`src/rtl/program_sequencer_stack_if.sv`:
```
// rtl/program_sequencer_stack_if.sv - decoder-to-sequencer control and status bundle
interface program_sequencer_stack_if #(
  parameter int PC_W        = 8,
  parameter int JMP_W       = 4,
  parameter int STACK_DEPTH = 4,
  parameter int SP_W        = $clog2(STACK_DEPTH + 1)
);
  logic              sync_reset;
  logic              hold;
  logic              jmp;
  logic              jmp_nz;
  logic              dont_jmp;
  logic              call;
  logic              ret;
  logic [JMP_W-1:0]  jmp_addr;
  logic [PC_W-1:0]   pm_addr;
  logic [PC_W-1:0]   pc;
  logic [SP_W-1:0]   sp;
  logic              stack_full;
  logic              stack_empty;
  logic              stack_overflow;
  logic              stack_underflow;

  modport master (
    output sync_reset, hold, jmp, jmp_nz, dont_jmp, call, ret, jmp_addr,
    input  pm_addr, pc, sp, stack_full, stack_empty, stack_overflow, stack_underflow
  );

  modport slave (
    input  sync_reset, hold, jmp, jmp_nz, dont_jmp, call, ret, jmp_addr,
    output pm_addr, pc, sp, stack_full, stack_empty, stack_overflow, stack_underflow
  );
endinterface

```
`src/rtl/program_sequencer_stack.sv`:
```
// rtl/program_sequencer_stack.sv - program counter with call/return stack and fetch hold
module program_sequencer_stack #(
  parameter int PC_W        = 8,
  parameter int JMP_W       = 4,
  parameter int STACK_DEPTH = 4,
  parameter int SP_W        = $clog2(STACK_DEPTH + 1)
) (
  input  logic                     clk,
  input  logic                     reset_n,
  program_sequencer_stack_if.slave bus
);
  logic [PC_W-1:0] pc;
  logic [SP_W-1:0] sp;
  logic            ovf;
  logic            unf;
  logic [PC_W-1:0] stack_mem [STACK_DEPTH];

  logic [PC_W-1:0] pc_inc;
  logic [PC_W-1:0] target;
  logic [PC_W-1:0] tos;
  logic [PC_W-1:0] pm_next;
  logic            full;
  logic            empty;
  logic            push;
  logic            pop;
  logic            ovf_set;
  logic            unf_set;

  assign pc_inc = pc + PC_W'(1);
  assign target = PC_W'(bus.jmp_addr) << (PC_W - JMP_W);
  assign full   = (sp == SP_W'(STACK_DEPTH));
  assign empty  = (sp == '0);

  always_comb begin
    tos = '0;
    for (int i = 0; i < STACK_DEPTH; i++) begin
      if (sp == SP_W'(i + 1)) tos = stack_mem[i];
    end
  end

  // Priority chain; a call or ret only touches the stack when it is the winning control.
  always_comb begin
    pm_next = pc_inc;
    push    = 1'b0;
    pop     = 1'b0;
    ovf_set = 1'b0;
    unf_set = 1'b0;
    if (bus.sync_reset) begin
      pm_next = '0;
    end else if (bus.hold) begin
      pm_next = pc;
    end else if (bus.jmp) begin
      pm_next = target;
    end else if (bus.call) begin
      pm_next = target;
      if (full) ovf_set = 1'b1;
      else      push    = 1'b1;
    end else if (bus.ret) begin
      if (!empty) begin
        pm_next = tos;
        pop     = 1'b1;
      end else begin
        unf_set = 1'b1;
      end
    end else if (bus.jmp_nz && !bus.dont_jmp) begin
      pm_next = target;
    end
  end

  always_ff @(posedge clk or negedge reset_n) begin
    if (!reset_n) begin
      pc  <= '0;
      sp  <= '0;
      ovf <= 1'b0;
      unf <= 1'b0;
      for (int i = 0; i < STACK_DEPTH; i++) stack_mem[i] <= '0;
    end else begin
      pc <= pm_next;
      if (bus.sync_reset) begin
        sp  <= '0;
        ovf <= 1'b0;
        unf <= 1'b0;
      end else begin
        for (int i = 0; i < STACK_DEPTH; i++) begin
          if (push && sp == SP_W'(i)) stack_mem[i] <= pc_inc;
        end
        if (push) sp <= sp + SP_W'(1);
        if (pop)  sp <= sp - SP_W'(1);
        if (ovf_set) ovf <= 1'b1;
        if (unf_set) unf <= 1'b1;
      end
    end
  end

  assign bus.pm_addr         = reset_n ? pm_next : '0;
  assign bus.pc              = pc;
  assign bus.sp              = sp;
  assign bus.stack_full      = full;
  assign bus.stack_empty     = empty;
  assign bus.stack_overflow  = ovf;
  assign bus.stack_underflow = unf;
endmodule
```
`src/flat_wrapper.sv`:
```
// flat-port wrapper written by rule: the top's interface ports become plain ports
module program_sequencer_stack_flat 
#(
  parameter int PC_W        = 8,
  parameter int JMP_W       = 4,
  parameter int STACK_DEPTH = 4,
  parameter int SP_W        = $clog2(STACK_DEPTH + 1)
)
  (clk, reset_n, bus_sync_reset, bus_hold, bus_jmp, bus_jmp_nz, bus_dont_jmp, bus_call, bus_ret, bus_jmp_addr, bus_pm_addr, bus_pc, bus_sp, bus_stack_full, bus_stack_empty, bus_stack_overflow, bus_stack_underflow);
  program_sequencer_stack_if #(.PC_W(PC_W), .JMP_W(JMP_W), .STACK_DEPTH(STACK_DEPTH), .SP_W(SP_W)) bus_i ();
  input  logic clk;
  input  logic reset_n;
  input wire logic [$bits(bus_i.sync_reset)-1:0] bus_sync_reset;
  input wire logic [$bits(bus_i.hold)-1:0] bus_hold;
  input wire logic [$bits(bus_i.jmp)-1:0] bus_jmp;
  input wire logic [$bits(bus_i.jmp_nz)-1:0] bus_jmp_nz;
  input wire logic [$bits(bus_i.dont_jmp)-1:0] bus_dont_jmp;
  input wire logic [$bits(bus_i.call)-1:0] bus_call;
  input wire logic [$bits(bus_i.ret)-1:0] bus_ret;
  input wire logic [$bits(bus_i.jmp_addr)-1:0] bus_jmp_addr;
  output wire logic [$bits(bus_i.pm_addr)-1:0] bus_pm_addr;
  output wire logic [$bits(bus_i.pc)-1:0] bus_pc;
  output wire logic [$bits(bus_i.sp)-1:0] bus_sp;
  output wire logic [$bits(bus_i.stack_full)-1:0] bus_stack_full;
  output wire logic [$bits(bus_i.stack_empty)-1:0] bus_stack_empty;
  output wire logic [$bits(bus_i.stack_overflow)-1:0] bus_stack_overflow;
  output wire logic [$bits(bus_i.stack_underflow)-1:0] bus_stack_underflow;
  assign bus_i.sync_reset = bus_sync_reset;
  assign bus_i.hold = bus_hold;
  assign bus_i.jmp = bus_jmp;
  assign bus_i.jmp_nz = bus_jmp_nz;
  assign bus_i.dont_jmp = bus_dont_jmp;
  assign bus_i.call = bus_call;
  assign bus_i.ret = bus_ret;
  assign bus_i.jmp_addr = bus_jmp_addr;
  assign bus_pm_addr = bus_i.pm_addr;
  assign bus_pc = bus_i.pc;
  assign bus_sp = bus_i.sp;
  assign bus_stack_full = bus_i.stack_full;
  assign bus_stack_empty = bus_i.stack_empty;
  assign bus_stack_overflow = bus_i.stack_overflow;
  assign bus_stack_underflow = bus_i.stack_underflow;
  program_sequencer_stack #(.PC_W(PC_W), .JMP_W(JMP_W), .STACK_DEPTH(STACK_DEPTH), .SP_W(SP_W)) u_core (.clk(clk), .reset_n(reset_n), .bus(bus_i));
endmodule
```
`config.mk`:
```
export PLATFORM = asap7
export DESIGN_NAME = program_sequencer_stack_flat
export DESIGN_NICKNAME = d
export VERILOG_FILES = /design/src/rtl/program_sequencer_stack_if.sv /design/src/rtl/program_sequencer_stack.sv /design/src/flat_wrapper.sv
export SDC_FILE = /design/constraint.sdc
export NUM_CORES = 1
export LEC_CHECK = 0
export BUFFER_PORTS_ARGS = -buffer_cell BUFx2_ASAP7_75t_R
export CORE_ASPECT_RATIO = 1.2
export CORE_MARGIN = 2.5
export CORE_UTILIZATION = 60
export CORNER = BC
export CTS_BUF_LIST = BUFx2_ASAP7_75t_R BUFx4_ASAP7_75t_R BUFx8_ASAP7_75t_R
export CTS_CLUSTER_SIZE = 28
export DETAILED_ROUTE_END_ITERATION = 6
export PLACE_DENSITY = 0.83
export SKIP_CTS_REPAIR_TIMING = 1
export SYNTH_ARGS = -nofsm -noshare
export SYNTH_HDL_FRONTEND = slang
export SYNTH_SLANG_ARGS = --single-unit
```
`constraint.sdc`:
```
# times in ps, capacitances in fF
create_clock -name clk -period 310 [get_ports clk]
set_input_delay 77.5 -clock clk [delete_from_list [all_inputs] [get_ports clk]]
set_output_delay 77.5 -clock clk [all_outputs]
set_load 5 [all_outputs]
```
# Yosys cells after proc, flatten, opt, wreduce, memory -nomap -nowiden
# Cells that the tools add are included.
[word_totals] register_bits=45 memories=0 output_inout_bits=23 ramBits=0 latch_bits=0 rom_bits=0
[classes] mul=0 mux=41 n_lt_le_gt_ge=0 n_addsub=3 n_bitwise=1 eq_ne=4 shifts=0 div=0 n_reduce_logical=14
[ops] cell="two-way mux 8 bit" count=12
[ops] cell="two-way mux 1 bit" count=26
[ops] cell="two-way mux 3 bit" count=3
[ops] cell="adder 8 x 1 -> 8 bit, second input constant" count=1
[ops] cell="AND reduction 2 bit" count=4
[ops] cell="equality test 3 x 2 -> 1 bit, second input constant" count=2
[ops] cell="logical AND 1 bit" count=5
[ops] cell="nonzero test 2 bit" count=2
[ops] cell="adder 3 x 1 -> 3 bit, second input constant" count=1
[ops] cell="equality test 3 x 1 -> 1 bit, second input constant" count=1
[ops] cell="equality test 3 bit, second input constant" count=1
[ops] cell="zero test 3 bit" count=1
[ops] cell="nonzero test 3 bit" count=1
[ops] cell="subtractor 3 x 1 -> 3 bit, second input constant" count=1
[ops] cell="zero test 1 bit" count=1
[ops] cell="NOT 1 bit" count=1

# Depth between registers and ports, before layout
# Gate-level depths: netlist of the first run.
[depth] word_depth=12 mapped_depth=8 ltp_nobuf=6

# Worst setup path after synthesis of the first run
# OpenSTA, ideal clock, no wires.
[synth_path] path_type="in2out" from="input port bus_sync_reset" to="output port bus_pm_addr[2]" t_required_ps=232.5 cell_stages=6 arrival_ps=199.7 slack_ps=32.8 cell_sequence="BUFx3 OR4x1 INVx1 AND2x2 AND3x1 AO32x1"
[synth_via] elab_chain_cells=2
[synth_lines] element="start, declared" line_no="flat_wrapper.sv:13" source="input wire logic [$bits(bus_i.sync_reset)-1:0] bus_sync_reset;"
[synth_lines] element="two-way mux 8 bit" line_no="program_sequencer_stack.sv:48" source="if (bus.sync_reset) begin"
[synth_lines] element="two-way mux 8 bit" line_no="program_sequencer_stack.sv:95" source="assign bus.pm_addr = reset_n ? pm_next : '0;"
[synth_lines] element="end, declared" line_no="flat_wrapper.sv:21" source="output wire logic [$bits(bus_i.pm_addr)-1:0] bus_pm_addr;"
# Every way passes these cells.

# Final worst setup path of the first run
[layout_path] from="register u_core.pc[4], in the netlist u_core.bus.pc[4]" to="output port bus_pm_addr[7]"
[layout_via] elab_chain_cells=8
[layout_lines] element="start, declared" line_no="program_sequencer_stack.sv:12" source="logic [PC_W-1:0] pc;"
[layout_lines] element="start signal, assigned" line_no="program_sequencer_stack.sv:78" source="pc <= pm_next;"
[layout_lines] element="adder 8 x 1 -> 8 bit (*)" line_no="program_sequencer_stack.sv:29" source="assign pc_inc = pc + PC_W'(1);"
[layout_lines] element="two-way mux 8 bit, on equally long branches" line_no="program_sequencer_stack.sv:65, program_sequencer_stack.sv:59"
[layout_lines] element="two-way mux 8 bit (*)" line_no="program_sequencer_stack.sv:58" source="end else if (bus.ret) begin"
[layout_lines] element="two-way mux 8 bit (*)" line_no="program_sequencer_stack.sv:54" source="end else if (bus.call) begin"
[layout_lines] element="two-way mux 8 bit (*)" line_no="program_sequencer_stack.sv:52" source="end else if (bus.jmp) begin"
[layout_lines] element="two-way mux 8 bit (*)" line_no="program_sequencer_stack.sv:50" source="end else if (bus.hold) begin"
[layout_lines] element="two-way mux 8 bit (*)" line_no="program_sequencer_stack.sv:48"
[layout_lines] element="two-way mux 8 bit (*)" line_no="program_sequencer_stack.sv:95"
# Mark *: on every way between the ends. The rest lies on a longest branch, timed or not.

==> impl_summary.md, run 1 <==
Outcome
The run finished, with violations left. The checks that failed: negative setup slack.

Floorplan
The core area is roughly 68 µm². The starting density of the core is 0.630. In this run the horizontal extent of the chip is approximately 13 µm. The boundary pin count is 36. The number of placement rows is 33. The die covers 182 µm². The die boundary height is about 14 µm.

STA
The actual transition at the worst max-transition pin is just over 100 ps. Once routing completed, OpenROAD measured the worst setup slack at -8.33 ps. The clock period minus final worst setup slack is 318 ps. The final count of pins violating max slew was 0. The count of endpoints failing hold in the final timing report is 0.

The final setup violation count is 5. Setup repair after global routing could not meet its margin everywhere. Based on the critical path, the design can be clocked at up to 3140 MHz. The post-route fraction of the period consumed by the critical path is 1.03. Hold timing on the final database bottoms out at a slack of between 30 and 40 ps.

The worst setup skew after layout is roughly 4.7 ps. The worst-case headroom to the max-slew limit is 0.679.

Synthesis
The synthesized instance count is between 300 and 400. Of the post-synthesis cell area, the dominant cell type holds 0.396. Summing every instance area after synthesis gives between 40 and 50 µm².

The most used flip-flop cell after synthesis is DFFASRHQNx1_ASAP7_75t_R. After synthesis, the netlist uses 35 different library cells. Yosys attributes the largest share of cell area to DFFASRHQNx1_ASAP7_75t_R (40%), OA21x2_ASAP7_75t_R (10%), NAND2x1_ASAP7_75t_R (7.9%).

The share of the Yosys chip area taken by registers is 0.396. Counting flops and latches in the post-synthesis netlist gives 45. The share of flip-flops with an asynchronous set or reset is 1.00. The leading area contributor after synthesis is DFFASRHQNx1_ASAP7_75t_R.

Averaged over all synthesized cells, the footprint is 0.143 µm². For this run, the number of Yosys warnings is 1.

Layout
The sequential cells in the finished layout cover a total of around 17 µm². The ratio of cells with drive above 1 in the final layout is 0.421. In the final layout, the multi-input gates occupy roughly 23 µm². The repair_antennas step left the layout with diodes totalling 0.

In the layout the commonest cells are DFFASRHQNx1_ASAP7_75t_R (45), TIEHIx1_ASAP7_75t_R (45), OA21x2_ASAP7_75t_R (44), BUFx3_ASAP7_75t_R (44), NAND2x1_ASAP7_75t_R (39). The fill cell instance count of the final layout is roughly 340. Compared with the post-synthesis result, the final layout area differs by 22.3%. For this run, the post-layout net count is between 400 and 500.

Routing
The total via count after detailed routing is 3374. In the detailed route, the total length drawn on M3 is 539 µm. The detailed-routing iteration count for the pre-antenna-repair pass is 4. The routed design has approximately 1000 µm of wire. The post-detailed-route wirelength per cell is 2.09 µm. The M4 layer wire length in the routed design is roughly 110 µm. The routed length on M2 is 313 µm. The count of antenna-violating nets left after detailed routing is 0. After the first detailed-routing iteration, the DRC count stood at about 190. The number of design rule violations left after detail routing is 0. The number of vias per cell after detailed routing is 7.00.

CTS
The clock-pin slew on the worst setup and hold paths is 31 ps. The clock tree from TritonCTS is done. The clock tree root buffer cell is BUFx2_ASAP7_75t_R. At the later pin of the worst-skew pair, clock insertion delay measures between 40 and 50 ps.

The clock net in this run drives a total of 45 sinks. The number of buffers created by CTS is 5. The H-tree depth is 2.

The longest clock path from root to sink contains 2 buffers.

GRT
The maximum number of pins on one net before global-route repair is 26. The number of global-route vias before repair came to between 2000 and 3000. The overall fraction of global-route tracks in use is 0.0601. The global-route wire length before repair is around 1500 µm.

The global route total overflow is 0.

Setup path
The kind of cell adding the most delay to the critical path is simple AND/OR/NAND/NOR gates. The critical path in this run is classified as flop to output pin. Data on the critical path arrives at its endpoint at 241 ps.

In this run the worst path has a maximum fanout of 3. The biggest cell delay along the critical path is between 40 and 50 ps. The element type at the critical path end is an output pin. The number of buffers and inverters on the critical path is 1. The worst path required time is 233 ps. The kind of start point of the critical path is a flop. The cell type of the slowest stage on the worst timing path is DFFASRHQNx1_ASAP7_75t_R. The critical path goes through OR5x1, OR3x1, XNOR2x2, AND3x1, OA211x2, BUFx6f.

Power and ir drop
In this run the static leakage power is 0.0323 µW. The relative contribution of sequential cells to total power is 0.423. The internal power contribution is 478 µW. Of the total power, combinational logic draws 0.436.

The worst-case IR drop observed on VDD is between 3 and 4 mV. The share of total power dissipated in the clock network is 0.142. Of the total power, the share spent switching nets is 0.369.

In this run the power spent charging and discharging nets is 279 µW. The power per cell area is 14400 nW/µm².

Hold path
In this run the worst hold path is classified as primary input to asynchronous set/reset pin.

Placed design
The wire-length estimate of the detail-placed layout is 727 µm. In this run the tool buffered the top-level ports with 35 buffer cells. At the placement stage, the worst setup path has a slack of 9.97 ps. The placer's final routability congestion estimate is approximately 0.6.

Flow run
The number of maximum-capacitance violations is 0.
[Yosys cell counts (2+ instances only)]
master                    n
OR4x1_ASAP7_75t_R         9
AOI21x1_ASAP7_75t_R       5
INVx1_ASAP7_75t_R        20
OA21x2_ASAP7_75t_R       44
OA211x2_ASAP7_75t_R       4
NAND2x1_ASAP7_75t_R      39
OR2x2_ASAP7_75t_R         5
AO21x1_ASAP7_75t_R       13
AO211x2_ASAP7_75t_R       3
INVx2_ASAP7_75t_R         2
AO221x1_ASAP7_75t_R       9
NOR2x1_ASAP7_75t_R       11
DFFASRHQNx1_ASAP7_75t_R  45
OAI21x1_ASAP7_75t_R       9
BUFx2_ASAP7_75t_R         7
AO32x1_ASAP7_75t_R       10
NAND3x1_ASAP7_75t_R       2
XNOR2x2_ASAP7_75t_R       4
AND3x1_ASAP7_75t_R        8
BUFx12f_ASAP7_75t_R       3
AND2x2_ASAP7_75t_R       15
AND4x1_ASAP7_75t_R        5
BUFx3_ASAP7_75t_R         2
BUFx6f_ASAP7_75t_R        7
OR3x1_ASAP7_75t_R        10
[per-layer routing]
layer | GRT usage | up-vias | part of all wire
M2 | 0.127 | 1803 | 0.31
M6 | 0 | 0 | 0
M7 | 0 | - | 0
M3 | 0.130 | 290 | 0.53
M1 | - | 1235 | -
M4 | 0.0115 | 44 | 0.11
M5 | 0.0206 | 2 | 0.043
[path summary, 6_finish.rpt]
path                       cells past startpoint                 startpoint                        end  slack [ps]
setup / recovery                               6           u_core.bus.pc[4]             bus_pm_addr[7]          -8
hold reg to reg                                1  u_core.bus.stack_overflow  u_core.bus.stack_overflow          40
hold / removal                                 1                    reset_n           u_core.bus.pc[5]          31
setup reg to reg                               8           u_core.bus.sp[1]       u_core.stack_mem[29]          57
max in group asynchronous                      2                    reset_n        u_core.stack_mem[6]         219
min in group clk                               1  u_core.bus.stack_overflow  u_core.bus.stack_overflow          40
[sequential cells by signal, summed over array words and instances (netlist names)]
name,flops
u_core.bus.sp,3
u_core.bus.stack_underflow,1
u_core.stack_mem,32
u_core.bus.pc,8
u_core.bus.stack_overflow,1
[final cells by class]
| cell class | count | area share |
|---|---|---|
| Clock inverter | 3 | 0.00471 |
| Inverter | 23 | 0.0208 |
| Clock buffer | 5 | 0.00692 |
| Tie cell | 45 | 0.0374 |
| Timing Repair Buffer | 83 | 0.142 |
| Tap cell | 66 | 0.0365 |
| Sequential cell | 45 | 0.324 |
| Multi-Input combinational cell | 212 | 0.428 |
[power groups by stage]
| stage | sequential, µW | combinational (µW) | clock [µW] |
|---|---|---|---|
| after floorplan | 321 | 244 | 0 |
| after global placement | 325 | 283 | 0 |
| after detailed placement | 326 | 285 | 0 |
| after CTS | 320 | 286 | 107 |
| after global routing | 323 | 341 | 114 |
| final | 320 | 330 | 107 |
[worst reg2reg max path, stage by stage (launching register included)]
cell                     delay (ps)
DFFASRHQNx1_ASAP7_75t_R          53
BUFx6f_ASAP7_75t_R               20
AND2x4_ASAP7_75t_R               17
BUFx3_ASAP7_75t_R                13
BUFx3_ASAP7_75t_R                13
AO211x2_ASAP7_75t_R              23
OR3x1_ASAP7_75t_R                57
NAND2x1_ASAP7_75t_R              26
OA21x2_ASAP7_75t_R               18
[through the flow]
| stage | utilization | total power (µW) | instances | setup TNS [ps] | instance area (µm²) |
|---|---|---|---|---|---|
| after floorplan | - | 565 | 345 | 0 | 45.0 |
| after global placement | 0.710 | 608 | 445 | 0 | 48.5 |
| after detailed placement | 0.710 | 611 | 445 | 0 | 48.5 |
| after CTS | 0.719 | 713 | 453 | -227 | 49.1 |
| after global routing | 0.771 | 778 | 482 | -69.7 | 52.7 |
| final | 0.771 | 757 | 482 | -19.5 | 52.7 |
[cell families after synthesis]
kind of cell / synth area share
AO/OA/AOI/OAI: 0.259
XOR/XNOR: 0.0227
buffers and inverters: 0.0853
flip-flops: 0.396
other: 0.00102
AND/OR/NAND/NOR: 0.236
No activity file was read; power rests on OpenSTA's default activity.
==> inputs of run 2 (changes only) <==
CORE_UTILIZATION = 55   (was 60)
PLACE_DENSITY = 0.8   (was 0.83)
clock period = 260 ps   (was 310 ps; I/O delays follow)
==> impl_summary.md, run 2 (synthesis results as in run 1) <==
Power and ir drop
The worst IR drop on VDD is a little over 5 mV. In this run the static leakage power is between 0.03 and 0.04 µW. For this design the ratio of total power to cell area is roughly 17000 nW/µm².

STA
The clock period minus final worst setup slack is ~300 ps. The final worst slack is -39.5 ps. Setup violations remaining at the end of the flow were counted as 8.

The worst-case headroom to the max-slew limit is 0.847. The post-route fraction of the period consumed by the critical path is 1.15. Between clock sinks in the finished design, the worst skew comes to 4.83 ps.

Summed over all failing endpoints, the final setup total negative slack is -270 ps. Setup repair after global routing could not meet its margin everywhere. For this run, the top clock speed supported by timing is between 3000 and 4000 MHz. The count of endpoints failing hold in the final timing report is 0. The final count of pins violating max slew is 0. The actual transition at the worst max-transition pin is just under 50 ps. Hold timing on the final database bottoms out at a slack of between 20 and 25 ps.

Layout
The register with the most flip-flops is u_core.stack_mem. The multi-input combinational cells in the finished layout cover a total of 22.4 µm². The growth of design area from synthesis to finish is 24.3%.

The register with the most flip-flops in the layout has 32 of them. The ratio of cells with drive above 1 in the final layout is 0.433. The library cells used most frequently in the layout, excluding fill and tap cells, are BUFx3_ASAP7_75t_R (57), DFFASRHQNx1_ASAP7_75t_R (45), TIEHIx1_ASAP7_75t_R (45).

After filler insertion, the fill cell instance count of the layout stands at between 400 and 500. The diode insertion count for antenna repair is 0. The largest registers in the layout are u_core.stack_mem (32), u_core.bus.pc (8), u_core.bus.sp (3). In the final design database the tool counted between 400 and 500 nets. The area used by sequential logic in the layout is 17.1 µm². The most common cell after layout, fill and taps aside is BUFx3_ASAP7_75t_R.

Setup path
Traced cell by cell, the critical path runs through OR5x1, OR3x1, XNOR2x2, AND3x1, OA211x2, BUFx6f. The arrival time reported for the critical path endpoint is roughly 230 ps. The element type at the critical path end is an output pin. Together, buffers and inverters on the worst path number 1. Along the worst path, the maximum fanout reaches 2. The worst setup path is launched from a flop. The biggest cell delay along the critical path is between 50 and 60 ps. Data on the critical path is required at its endpoint by slightly below 200 ps.

The setup slack on the worst flop-to-flop path is 32 ps. The first element of the critical path is u_core.bus.pc[0]. The worst register-to-register path ends at u_core.stack_mem[12]. For this design, the slowest cell found on the critical path is DFFASRHQNx1_ASAP7_75t_R.

For the worst flop-to-flop path, the logic depth is 8. The reg-to-reg startpoint is u_core.bus.sp[0]. Counting buffers and inverters, the worst setup path is 6 cells deep. Following the worst setup path forward leads to its endpoint at bus_pm_addr[7]. The cell family contributing the most delay on the critical path is simple AND/OR/NAND/NOR gates.

By startpoint and endpoint, the worst setup path is classified as flop to output pin.

CTS
The clock tree from TritonCTS is done. Clock tree synthesis inserted a total of 5 buffers. The H-tree was split into 2 levels. The clock reaches the later pin of the worst-skew pair after around 42 ps.

CTS placed an instance of BUFx2_ASAP7_75t_R at the clock tree root. The clock net in this run drives a total of 45 sinks. The clock-pin slew on the worst setup and hold paths is about 31 ps.

The maximum count of clock buffers along a single path is 2.

Floorplan
Pin placement for this block handled 36 I/O pins. The die covers ~190 µm². For this configuration, the core starts out at a cell density of 0.570. The die boundary height is between 10 and 15 µm.

The die is 13.1 µm wide. The core region is between 70 and 80 µm². The number of placement rows is 35.

Outcome
The flow ran to the end, but the final reports show violations. The final reports fail on negative setup slack.

GRT
The number of global-route vias before repair is slightly above 3000. Entering global routing, the biggest net connects 22 pins. The first global-routing pass estimated 1530 µm of wire. Across every metal layer, demand over resource in global routing totals 0.0622. Global routing finished with a remaining overflow of 0.

Flow run
The number of maximum-capacitance violations is 0.

Placed design
Detailed placement finished with a half-perimeter wire length of 775 µm. Port buffering added 35 buffers. At the end of routability-driven placement, the weighted congestion stood at approximately 0.6.

At the placement stage, the worst setup path has a slack of -9.58 ps.

Routing
After the first detailed-routing iteration, the DRC count stood at 70. The number of design rule violations left after detail routing is 0. The count of antenna-violating nets left after detailed routing is 0.

After detailed routing, the total wire length is 987 µm. For this run, the detailed router's first-pass iteration total came to 4. The routed layout has between 3000 and 4000 vias. The post-detailed-route wirelength per cell is 1.99 µm. Dividing the detail-routed via count by the number of cells gives about 6.8.

Hold path
The min-delay analysis places its worst path in the category primary input to asynchronous set/reset pin.
[run 2: cell count changes in the layout (fill, tap and decap cells not counted), sizes merged]
cell  change
BUF      +12
INV       -1
[run 2: cell type report]
cell class              instances  area share
inverters                      23      0.0210
tie cells                      45      0.0368
repair buffers                 94       0.155
clock inverters                 2     0.00327
flip-flops and latches         45       0.319
clock buffers                   6     0.00817
well taps                      70      0.0381
multi-input cells             212       0.419
[run 2: metal layers]
metal | GRT usage | vias up | wire [µm]
M1 | - | 1257 | -
M2 | 0.133 | 1871 | 316
M3 | 0.134 | 215 | 528
M4 | 0.0148 | 38 | 101
M5 | 0.0174 | 0 | 42
M6 | 0 | 0 | 0
M7 | 0 | - | 0
[run 2: power by group]
group          switching, µW  internal (µW)
registers               55.2            324
logic                    178            206
clock network           88.6           36.9
total                    322            566
[run 2: worst min path at each step]
| stage | startpoint | end | cells past startpoint |
|---|---|---|---|
| 2_1_floorplan | u_core.bus.stack_overflow | u_core.bus.stack_overflow | 1 |
| 5_1_grt | reset_n | u_core.bus.pc[5] | 1 |
| 3_3_place_gp | u_core.bus.stack_overflow | u_core.bus.stack_overflow | 1 |
| 3_5_place_dp | u_core.bus.stack_overflow | u_core.bus.stack_overflow | 1 |
| 4_1_cts | reset_n | u_core.bus.pc[5] | 1 |
| 6_report | reset_n | u_core.bus.pc[5] | 1 |
[run 2: stage by stage]
step                total power [µW]  cell area, µm²   util  instances
finish                           888            53.5  0.709        497
global route                     914            53.5  0.709        497
global placement                 750            51.7  0.684        481
CTS                              874            52.3  0.692        489
detailed placement               755            51.7  0.684        481
floorplan                        674            45.0      -        345
==> inputs of run 3 (changes only) <==
ABC_AREA = 1   (was not set)
==> impl_summary.md, run 3 <==
Outcome
The run finished, with violations left. The final reports fail on negative setup slack.

Layout
The growth of design area from synthesis to finish is 28.4%. The final layout net count is 473. The fill cell instance count of the final layout is roughly 390.

In the final layout, the registers with the most flip-flops are u_core.stack_mem (32), u_core.bus.pc (8), u_core.bus.sp (3). The register with the most flip-flops in the layout has 32 of them. The most common cell after layout, fill and taps aside is BUFx3_ASAP7_75t_R. 0 antenna diodes ended up in the layout. The final standard cell area without fillers is ~54 µm². The library cells used most frequently in the layout, excluding fill and tap cells, are BUFx3_ASAP7_75t_R (56), INVx1_ASAP7_75t_R (53), DFFASRHQNx1_ASAP7_75t_R (45), TIEHIx1_ASAP7_75t_R (45), AO21x1_ASAP7_75t_R (37).

The register with the most flip-flops is u_core.stack_mem. The end-of-flow core utilization is 0.743. In the final layout, the share of cells above drive strength 1 is 0.354. The count of cells in the finished layout, fillers not included, comes to 529.

Power and ir drop
The leakage power summed over all cells is between 0.03 and 0.04 µW. The share of power burned in combinational logic is 0.506. IR analysis of the VDD net gives a maximum drop of about 5 mV. The internal power contribution is 537 µW. The clock network power share is 0.150.

Of the total power, the share spent switching nets is 0.406. The power per cell area is about 17000 nW/µm². The completed layout was analyzed and its total power is between 900 and 1000 µW. In this run the power spent charging and discharging nets is 367 µW.

The share of total power dissipated in sequential elements is 0.344.

Routing
The overall routed net length is between 900 and 1000 µm. The total via count after detailed routing is 3245. In the routed layout, each cell is associated on average with a via count of a little over 6. The detail route stage leaves a number of antenna-violating nets equal to 0. The M3 layer wire length in the routed design is 495 µm. After the first detailed-routing iteration, the DRC count stood at slightly below 100. Detailed routing placed a total of 136 µm of wire on M4. After detailed routing, the average wire length per cell comes to about 1.8 µm. Before antenna repair, the detailed router went through 4 iterations. The number of design rule violations left after detail routing is 0. The routed length on M2 is approximately 310 µm.

Floorplan
For this configuration, the core starts out at a cell density of 0.578. The chip width is between 10 and 15 µm. 36 I/O pins were placed. The number of placement rows is 34. The core area is about 73 µm². The die boundary height is 14.6 µm. The die covers 190 µm².

Synthesis
The synthesized design spends more area on one cell type than any other, namely DFFASRHQNx1_ASAP7_75t_R. The commonest cells after synthesis are INVx1_ASAP7_75t_R (55), DFFASRHQNx1_ASAP7_75t_R (45), AO21x1_ASAP7_75t_R (38), NOR2x1_ASAP7_75t_R (31), NAND2x1_ASAP7_75t_R (27). The synthesized design contains 45 register bits.

By area the synthesized netlist is led by DFFASRHQNx1_ASAP7_75t_R (40%), AO21x1_ASAP7_75t_R (7.9%), NOR2x1_ASAP7_75t_R (6.4%). A synthesized cell averages 0.129 µm². Synthesis handed over a netlist of between 300 and 400 instances. The share of the Yosys chip area taken by registers is 0.405.

The most used flip-flop cell after synthesis is DFFASRHQNx1_ASAP7_75t_R. INVx1_ASAP7_75t_R is the most common cell in the netlist. The combined area of all synthesized cells is around 42 µm². For this run, asynchronously set or reset flops after synthesis account for 1.00. For this run, the number of Yosys warnings is 1. The share of synthesized area in the top cell type comes to 0.405. The synthesized netlist contains 31 unique library cells.

Setup path
The first element of the critical path is u_core.bus.sp[1]. STA classifies the critical path endpoint as an output pin. The worst path required time is slightly below 200 ps. Of all nets on the critical path, the largest fanout is 8. At the worst endpoint, the arrival time is approximately 240 ps.

The critical path in this run is classified as flop to output pin. The reg-to-reg startpoint is u_core.bus.sp[1]. STA classifies the critical path startpoint as a flop.

STA
Setup repair after global routing could not meet its margin everywhere. For the finished layout, the period the worst path requires is around 300 ps. The worst-case headroom to the max-slew limit is 0.804. The timing-limited maximum frequency is between 3000 and 4000 MHz.

The final count of pins violating max slew came to 0. After layout, the worst setup slack is -42.2 ps. The count of endpoints failing hold in the final timing report came to 0. The worst setup skew after layout is 4.54 ps.

For the pin with the worst max-slew slack, the measured transition is 62.7 ps. Setup violations remaining at the end of the flow were counted as 8. Dividing the final minimum period by the clock period gives 1.16.

CTS
Buffers inserted during clock tree synthesis total 5. The clock tree from TritonCTS is done. The sink count of the clock tree is 45.

Clock-pin slew was measured on the worst setup and hold paths at between 30 and 40 ps. The maximum count of clock buffers along a single path is 2. The clock latency reported for the late side of the worst-skew pair is 43 ps. The tree is rooted in a BUFx2_ASAP7_75t_R. The H-tree depth is 2.

GRT
The maximum number of pins on one net before global-route repair is 24. After global routing the overflow that remains totals 0. The first global-routing pass estimated 1480 µm of wire. The number of global-route vias before repair is around 3000.

In the global route stage, overall resource usage came out at 0.0607.

Flow run
The number of maximum-capacitance violations is 0.

Placed design
The number of I/O port buffers is 35. Detailed placement ended at an HPWL of between 700 and 800 µm. The placer's final routability congestion estimate is 0.563.

The number of cells in the design after placement is 503. The post-place setup slack is -20.2 ps. Once placement finished, the instance area stood at roughly 51 µm².

Hold path
The path class of the tightest hold or removal check is primary input to asynchronous set/reset pin.
## run 3: cell families after synthesis
group / after synthesis / synth area share
AO/OA/AOI/OAI: 96 / 0.236
XOR/XNOR: 5 / 0.0190
buffers and inverters: 73 / 0.0962
flip-flops: 45 / 0.405
other: 1 / 0.00104
AND/OR/NAND/NOR: 107 / 0.243
## run 3: per-stage QoR
step | TNS, ps | hold slack (ps)
floorplan | 0 | 45.0
global placement | -53.5 | 46.5
detailed placement | -66.2 | 47.0
CTS | -377 | 39.6
global route | -352 | 36.7
finish | -300 | 38.7
## run 3: routing by layer
layer  track usage  vias up  part of all wire
M1               -     1264                 -
M2           0.120     1747              0.32
M3           0.127      209              0.52
M4          0.0329       25              0.14
M5          0.0138        0             0.022
M6               0        0                 0
M7               0        -                 0
## run 3: cell type report
type                    count  area (µm²)  share of cell area
repair buffers             92        8.18               0.151
clock inverters             3       0.292             0.00539
clock buffers               5       0.365             0.00673
flip-flops and latches     45        17.1               0.315
tie cells                  45        1.97              0.0364
multi-input cells         209        21.4               0.395
well taps                  68        1.98              0.0366
inverters                  62        2.92              0.0539
## run 3: final timing paths
path	cells after the start	end	slack, ps
max in group asynchronous	2	u_core.stack_mem[20]	200
setup reg to reg	12	u_core.stack_mem[7]	6
hold reg to reg	2	u_core.stack_mem[6]	48
hold / removal	2	u_core.bus.stack_overflow	39
setup / recovery	9	bus_pm_addr[6]	-42
min in group clk	2	u_core.stack_mem[6]	48
## run 3: power groups by stage
stage | clock (µW) | combinational (µW) | sequential [µW]
finish | 135 | 458 | 311
global route | 144 | 474 | 314
CTS | 135 | 389 | 312
detailed placement | 0 | 387 | 318
global placement | 0 | 384 | 317
floorplan | 0 | 304 | 314
## run 3: critical path, cell delays in order, from the launching register on
cell and delay, ps:
DFFASRHQNx1_ASAP7_75t_R 48, BUFx6f_ASAP7_75t_R 18, BUFx3_ASAP7_75t_R 15, AND3x2_ASAP7_75t_R 30
AO21x1_ASAP7_75t_R 17, NOR2x1_ASAP7_75t_R 11, OAI21x1_ASAP7_75t_R 11, OAI21x1_ASAP7_75t_R 11
AOI21x1_ASAP7_75t_R 10, BUFx3_ASAP7_75t_R 20
